==> src/rtl/uart_cmd_decoder.sv <==
// Turns received UART keystrokes into minesweeper cursor moves and queues
// OPEN / FLAG / NEWGAME commands for the game engine.
module uart_cmd_decoder #(
    parameter int ROWS  = 8,
    parameter int COLS  = 8,
    parameter int ROW_W = 3,
    parameter int COL_W = 3,
    parameter int DEPTH = 4
) (
    input  logic             clock,
    input  logic             reset,
    input  logic [7:0]       rxdata,
    input  logic             rxfinish,
    output logic [ROW_W-1:0] cur_row,
    output logic [COL_W-1:0] cur_col,
    output logic             cmd_valid,
    output logic [1:0]       cmd_op,
    output logic [ROW_W-1:0] cmd_row,
    output logic [COL_W-1:0] cmd_col,
    input  logic             cmd_ready,
    output logic             overflow,
    output logic             badbyte
);

    localparam int PTR_W = $clog2(DEPTH);
    localparam int CNT_W = $clog2(DEPTH) + 1;

    localparam logic [1:0]       OP_OPEN    = 2'd0;
    localparam logic [1:0]       OP_FLAG    = 2'd1;
    localparam logic [1:0]       OP_NEWGAME = 2'd2;
    localparam logic [ROW_W-1:0] ROW_MAX    = ROW_W'(ROWS - 1);
    localparam logic [COL_W-1:0] COL_MAX    = COL_W'(COLS - 1);
    localparam logic [CNT_W-1:0] CNT_FULL   = CNT_W'(DEPTH);

    typedef enum logic [3:0] {
        ACT_NONE, ACT_UP, ACT_DOWN, ACT_LEFT, ACT_RIGHT,
        ACT_OPEN, ACT_FLAG, ACT_NEW, ACT_BAD
    } act_t;

    logic             rxfinish_q;
    logic             new_byte;
    act_t             act;
    logic             push;
    logic             push_ok;
    logic             pop;
    logic [1:0]       push_op;
    logic [ROW_W-1:0] push_row;
    logic [COL_W-1:0] push_col;

    logic [1:0]       mem_op  [DEPTH];
    logic [ROW_W-1:0] mem_row [DEPTH];
    logic [COL_W-1:0] mem_col [DEPTH];
    logic [PTR_W-1:0] wr_ptr;
    logic [PTR_W-1:0] rd_ptr;
    logic [CNT_W-1:0] count;

    // History resets high so a level already present at reset release is not a new byte.
    always_ff @(posedge clock) begin
        if (reset) rxfinish_q <= 1'b1;
        else       rxfinish_q <= rxfinish;
    end

    assign new_byte = rxfinish & ~rxfinish_q;

    always_comb begin
        act = ACT_NONE;
        if (new_byte) begin
            case (rxdata)
                8'h77, 8'h57:        act = ACT_UP;
                8'h73, 8'h53:        act = ACT_DOWN;
                8'h61, 8'h41:        act = ACT_LEFT;
                8'h64, 8'h44:        act = ACT_RIGHT;
                8'h20, 8'h6F, 8'h4F: act = ACT_OPEN;
                8'h66, 8'h46:        act = ACT_FLAG;
                8'h72, 8'h52:        act = ACT_NEW;
                default:             act = ACT_BAD;
            endcase
        end
    end

    always_comb begin
        push    = 1'b0;
        push_op = OP_OPEN;
        case (act)
            ACT_OPEN: begin push = 1'b1; push_op = OP_OPEN;    end
            ACT_FLAG: begin push = 1'b1; push_op = OP_FLAG;    end
            ACT_NEW:  begin push = 1'b1; push_op = OP_NEWGAME; end
            default:  ;
        endcase
    end

    assign push_row = (act == ACT_NEW) ? '0 : cur_row;
    assign push_col = (act == ACT_NEW) ? '0 : cur_col;
    assign pop      = cmd_valid & cmd_ready;
    // A full FIFO still takes a push when the head leaves on the same edge.
    assign push_ok  = push & ((count < CNT_FULL) | pop);

    always_ff @(posedge clock) begin
        if (reset) begin
            cur_row <= '0;
            cur_col <= '0;
        end else begin
            case (act)
                ACT_UP:    if (cur_row != '0)     cur_row <= cur_row - 1'b1;
                ACT_DOWN:  if (cur_row < ROW_MAX) cur_row <= cur_row + 1'b1;
                ACT_LEFT:  if (cur_col != '0)     cur_col <= cur_col - 1'b1;
                ACT_RIGHT: if (cur_col < COL_MAX) cur_col <= cur_col + 1'b1;
                ACT_NEW: begin
                    cur_row <= '0;
                    cur_col <= '0;
                end
                default: ;
            endcase
        end
    end

    always_ff @(posedge clock) begin
        if (reset) begin
            badbyte  <= 1'b0;
            overflow <= 1'b0;
        end else begin
            badbyte  <= (act == ACT_BAD);
            overflow <= overflow | (push & ~push_ok);
        end
    end

    // Storage needs no reset; visibility is governed by count.
    always_ff @(posedge clock) begin
        if (push_ok) begin
            mem_op[wr_ptr]  <= push_op;
            mem_row[wr_ptr] <= push_row;
            mem_col[wr_ptr] <= push_col;
        end
    end

    always_ff @(posedge clock) begin
        if (reset) begin
            wr_ptr <= '0;
            rd_ptr <= '0;
            count  <= '0;
        end else begin
            if (push_ok) wr_ptr <= wr_ptr + 1'b1;
            if (pop)     rd_ptr <= rd_ptr + 1'b1;
            case ({push_ok, pop})
                2'b10:   count <= count + 1'b1;
                2'b01:   count <= count - 1'b1;
                default: ;
            endcase
        end
    end

    assign cmd_valid = (count != '0);
    assign cmd_op    = cmd_valid ? mem_op[rd_ptr]  : '0;
    assign cmd_row   = cmd_valid ? mem_row[rd_ptr] : '0;
    assign cmd_col   = cmd_valid ? mem_col[rd_ptr] : '0;

endmodule

==> config.mk <==
export PLATFORM = ihp-sg13g2
export DESIGN_NAME = uart_cmd_decoder
export DESIGN_NICKNAME = d
export VERILOG_FILES = /design/src/rtl/uart_cmd_decoder.sv
export SDC_FILE = /design/constraint.sdc
export NUM_CORES = 1
export LEC_CHECK = 0
export ABC_AREA = 0
export BUFFER_PORTS_ARGS = -buffer_cell sg13g2_buf_4
export CORE_MARGIN = 22
export CORE_UTILIZATION = 41
export CTS_BUF_LIST = sg13g2_buf_16
export DETAILED_ROUTE_END_ITERATION = 10
export HOLD_SLACK_MARGIN = 0.03
export SLEW_MARGIN = 20
export SYNTH_ARGS = -nofsm -noshare
export SYNTH_HDL_FRONTEND = slang
export SYNTH_SLANG_ARGS = --single-unit
==> constraint.sdc <==
create_clock -name clock -period 1.5 [get_ports clock]
set_input_delay 0.225 -clock clock [delete_from_list [all_inputs] [get_ports clock]]
set_output_delay 0.225 -clock clock [all_outputs]
set_load 0.02 [all_outputs]
==> impl_metrics.csv <==
group,metric,value,unit
timing,setup_viol,0,
cells_and_area,num_antenna_cells,0,
timing,fin_crit_sh,87.6,%
grt,grt_pass1_vias,2060,
routing,totalWireLength,7.94,mm
run,cap_violations,0,
timing,max_freq,761,MHz
routing,drt-vias-per-instance,5.55,
logic_synthesis,ys_ff_latch,50,
timing,layout_setup_ws,0.186,ns
setup_path,crit_arrival,1.36,ns
place,port_buffers,28,
min_path,hold_class,"in2reg",
clock_tree,clk_latency,0.16,ns
floorplan,die_h,153,um
outcome,status,"finished, final reports clean",
routing,wl_metal2,4.21,mm
power,p_leak,0.370,uW
clock_tree,cts_sinks,50,
logic_synthesis,synth_cell_type_count,36,
timing,final_max_slew_viol_count,0,
clock_tree,clock-root-buffer,"buf_16",
logic_synthesis,synthFlopType,"dfrbpq_1",
floorplan,taps,0,
place,globalplace.congestion,0.512,
clock_tree,clk_pin_slew,0.02,ns
routing,via_count,1949,
grt,antenna_found_initial,0,
timing,skew,0.00153,ns
floorplan,die_area,23500,um^2
routing,drt_iter0_drc,84,
routing,routedWlPerCell,22.6,um
logic_synthesis,ys_warn_count,1,
power,ir_drop,9.42,mV
timing,tns,0,ns
clock_tree,postCtsHoldBufs,0,
setup_path,crit_fanout,8,
routing,wl_metal3,3.68,mm
cells_and_area,nets,359,
timing,hold_viol,0,
clock_tree,clk_path_buf_depth,2,
clock_tree,cts_tree,"done",
floorplan,chipWidth,153,um
place,dpl_worst_slack,0.0350,ns
timing,worstMarginPinSlew,0.270,ns
routing,ant_nets,0,
logic_synthesis,syn_avg_cell_area,19.6,um^2
floorplan,rows,28,
grt,grt_max_degree,9,
grt,grt_usage,4.76,%
routing,first_pass_iters,4,
logic_synthesis,syn-instance-count,250,
floorplan,initial_core_util,42.4,%
setup_path,crit_type,"in2reg",
logic_synthesis,syn_area,4900,um^2
grt,grt_overflow,0,
setup_path,end_kind,"register",
setup_path,worstPathRequired,1.54,ns
clock_tree,post-cts-setup-buffers,0,
cells_and_area,synthToLayoutAreaGrowth,25.7,%
floorplan,ioPinCount,29,
grt,grt_pass1_wl,12.5,mm
clock_tree,cts_htree_levels,3,
timing,min_period,1.31,ns
floorplan,design.core.area,11500,um^2
clock_tree,cts_buffers,9,
timing,max_slew_margin,89.2,%
logic_synthesis,ys_seq_area_share,50.0,%
power,power_density,519,nW/um^2
cells_and_area,drive_gt1_share,16.2,%
routing,wl_metal4,51,um
setup_path,setup.worst_path.start_class,"input pin",
timing,rsz0062_at_grt,"no",
routing,drc,0,
timing,drv_fanout,0,
clock_tree,cts_resized,0,
place,hpwl,6.01,mm
[cells in the final DEF, fill, tap and decap left out, types with 8 or more instances in the layout]
cell type,instances
inv_1,15
buf_16,9
nor2_1,19
nand2b_1,8
mux4_1,8
buf_1,12
buf_4,28
mux2_1,34
nand2_1,10
nor2b_1,17
tiehi,50
dfrbpq_1,50
o21ai_1,12
a21oi_1,10
nor3_1,10
[sequential cells by signal (all words and copies together), names as in the netlist, named ones only]
signal,flops
cur_row,3
count,3
rxfinish_q,1
mem_col,12
cur_col,3
badbyte,1
mem_row,12
overflow,1
wr_ptr,2
mem_op,8
rd_ptr,2
[final cells by class]
class,instances,area [um^2]
tie cells,50,363
flip-flops and latches,50,2450
clock buffers,9,408
inverters,9,49.0
clock inverters,6,32.7
fillers,649,5380
multi-input cells,181,2290
repair buffers,46,562
[worst paths after layout]
check / from / end / slack (ns) / depth (start not counted)
setup / recovery: rxdata[1] / mem_col[1][2] / 0.19 / 9
hold / removal: reset / count[2] / 0.22 / 2
setup reg to reg: rxfinish_q / cur_col[1] / 0.23 / 7
hold reg to reg: overflow / overflow / 0.29 / 2
[per-stage QoR]
step	utilization (%)	area, um^2	cells	total power, uW	hold WS (ns)
after floorplan	-	5250	299	1880	0.299
after global placement	49.5	5710	336	1920	0.288
after detailed placement	49.5	5710	336	1920	0.286
after CTS	53.4	6150	351	3220	0.211
after global routing	53.4	6150	351	3280	0.211
final	53.4	6150	351	3190	0.216
[worst max-delay path: stages]
cell and delay [ns]:
buf_4 0.07, and3_1 0.08, a21o_1 0.15, a221oi_1 0.17, buf_2 0.16, nor3_2 0.05
buf_2 0.11, nor2_1 0.19, mux2_1 0.16
[synth_stat cells (2+ instances only)]
cell type,n,area [um^2]
buf_2,2,18.1
a21oi_1,10,90.7
inv_1,9,49.0
and2_1,5,45.4
dfrbpq_1,50,2450
nor3_1,10,90.7
nand2_1,10,72.6
nand2b_2,2,29.0
xor2_1,2,29.0
a21oi_2,2,29.0
buf_4,2,29.0
mux2_1,34,617
nor2_1,19,138
xnor2_1,3,43.5
nor2b_1,17,154
o21ai_1,12,109
buf_1,4,29.0
nand2b_1,8,72.6
a221oi_1,3,43.5
nor4_1,2,21.8
or2_1,6,54.4
and3_1,2,25.4
a21o_1,5,63.5
mux4_1,8,305
nand3_1,7,63.5
nor2b_2,2,25.4
nor3_2,3,49.0
a22oi_1,3,32.5
[report_power, final]
group,internal [uW],switching (uW)
Combinational,41.5,52.7
Sequential,1810,1.81
Clock,884,403
[metal layers]
| layer | track usage [%] | part of all wire (%) | vias to the layer above |
|---|---|---|---|
| Metal3 | 8.10 | 46 | 14 |
| Metal2 | 11.3 | 53 | 856 |
| Metal5 | 0 | 0.025 | - |
| Metal1 | - | - | 1077 |
| Metal4 | 0 | 0.64 | 2 |
[kinds of logic after synthesis]
kind of cell    synth area share (%)
mux                             19.2
simple gates                    18.5
other cells                    0.148
compound gates                  7.52
flops                           50.0
buf+inv                         3.04
xor+xnor                        1.48
Power figures use the tool's default switching activity.
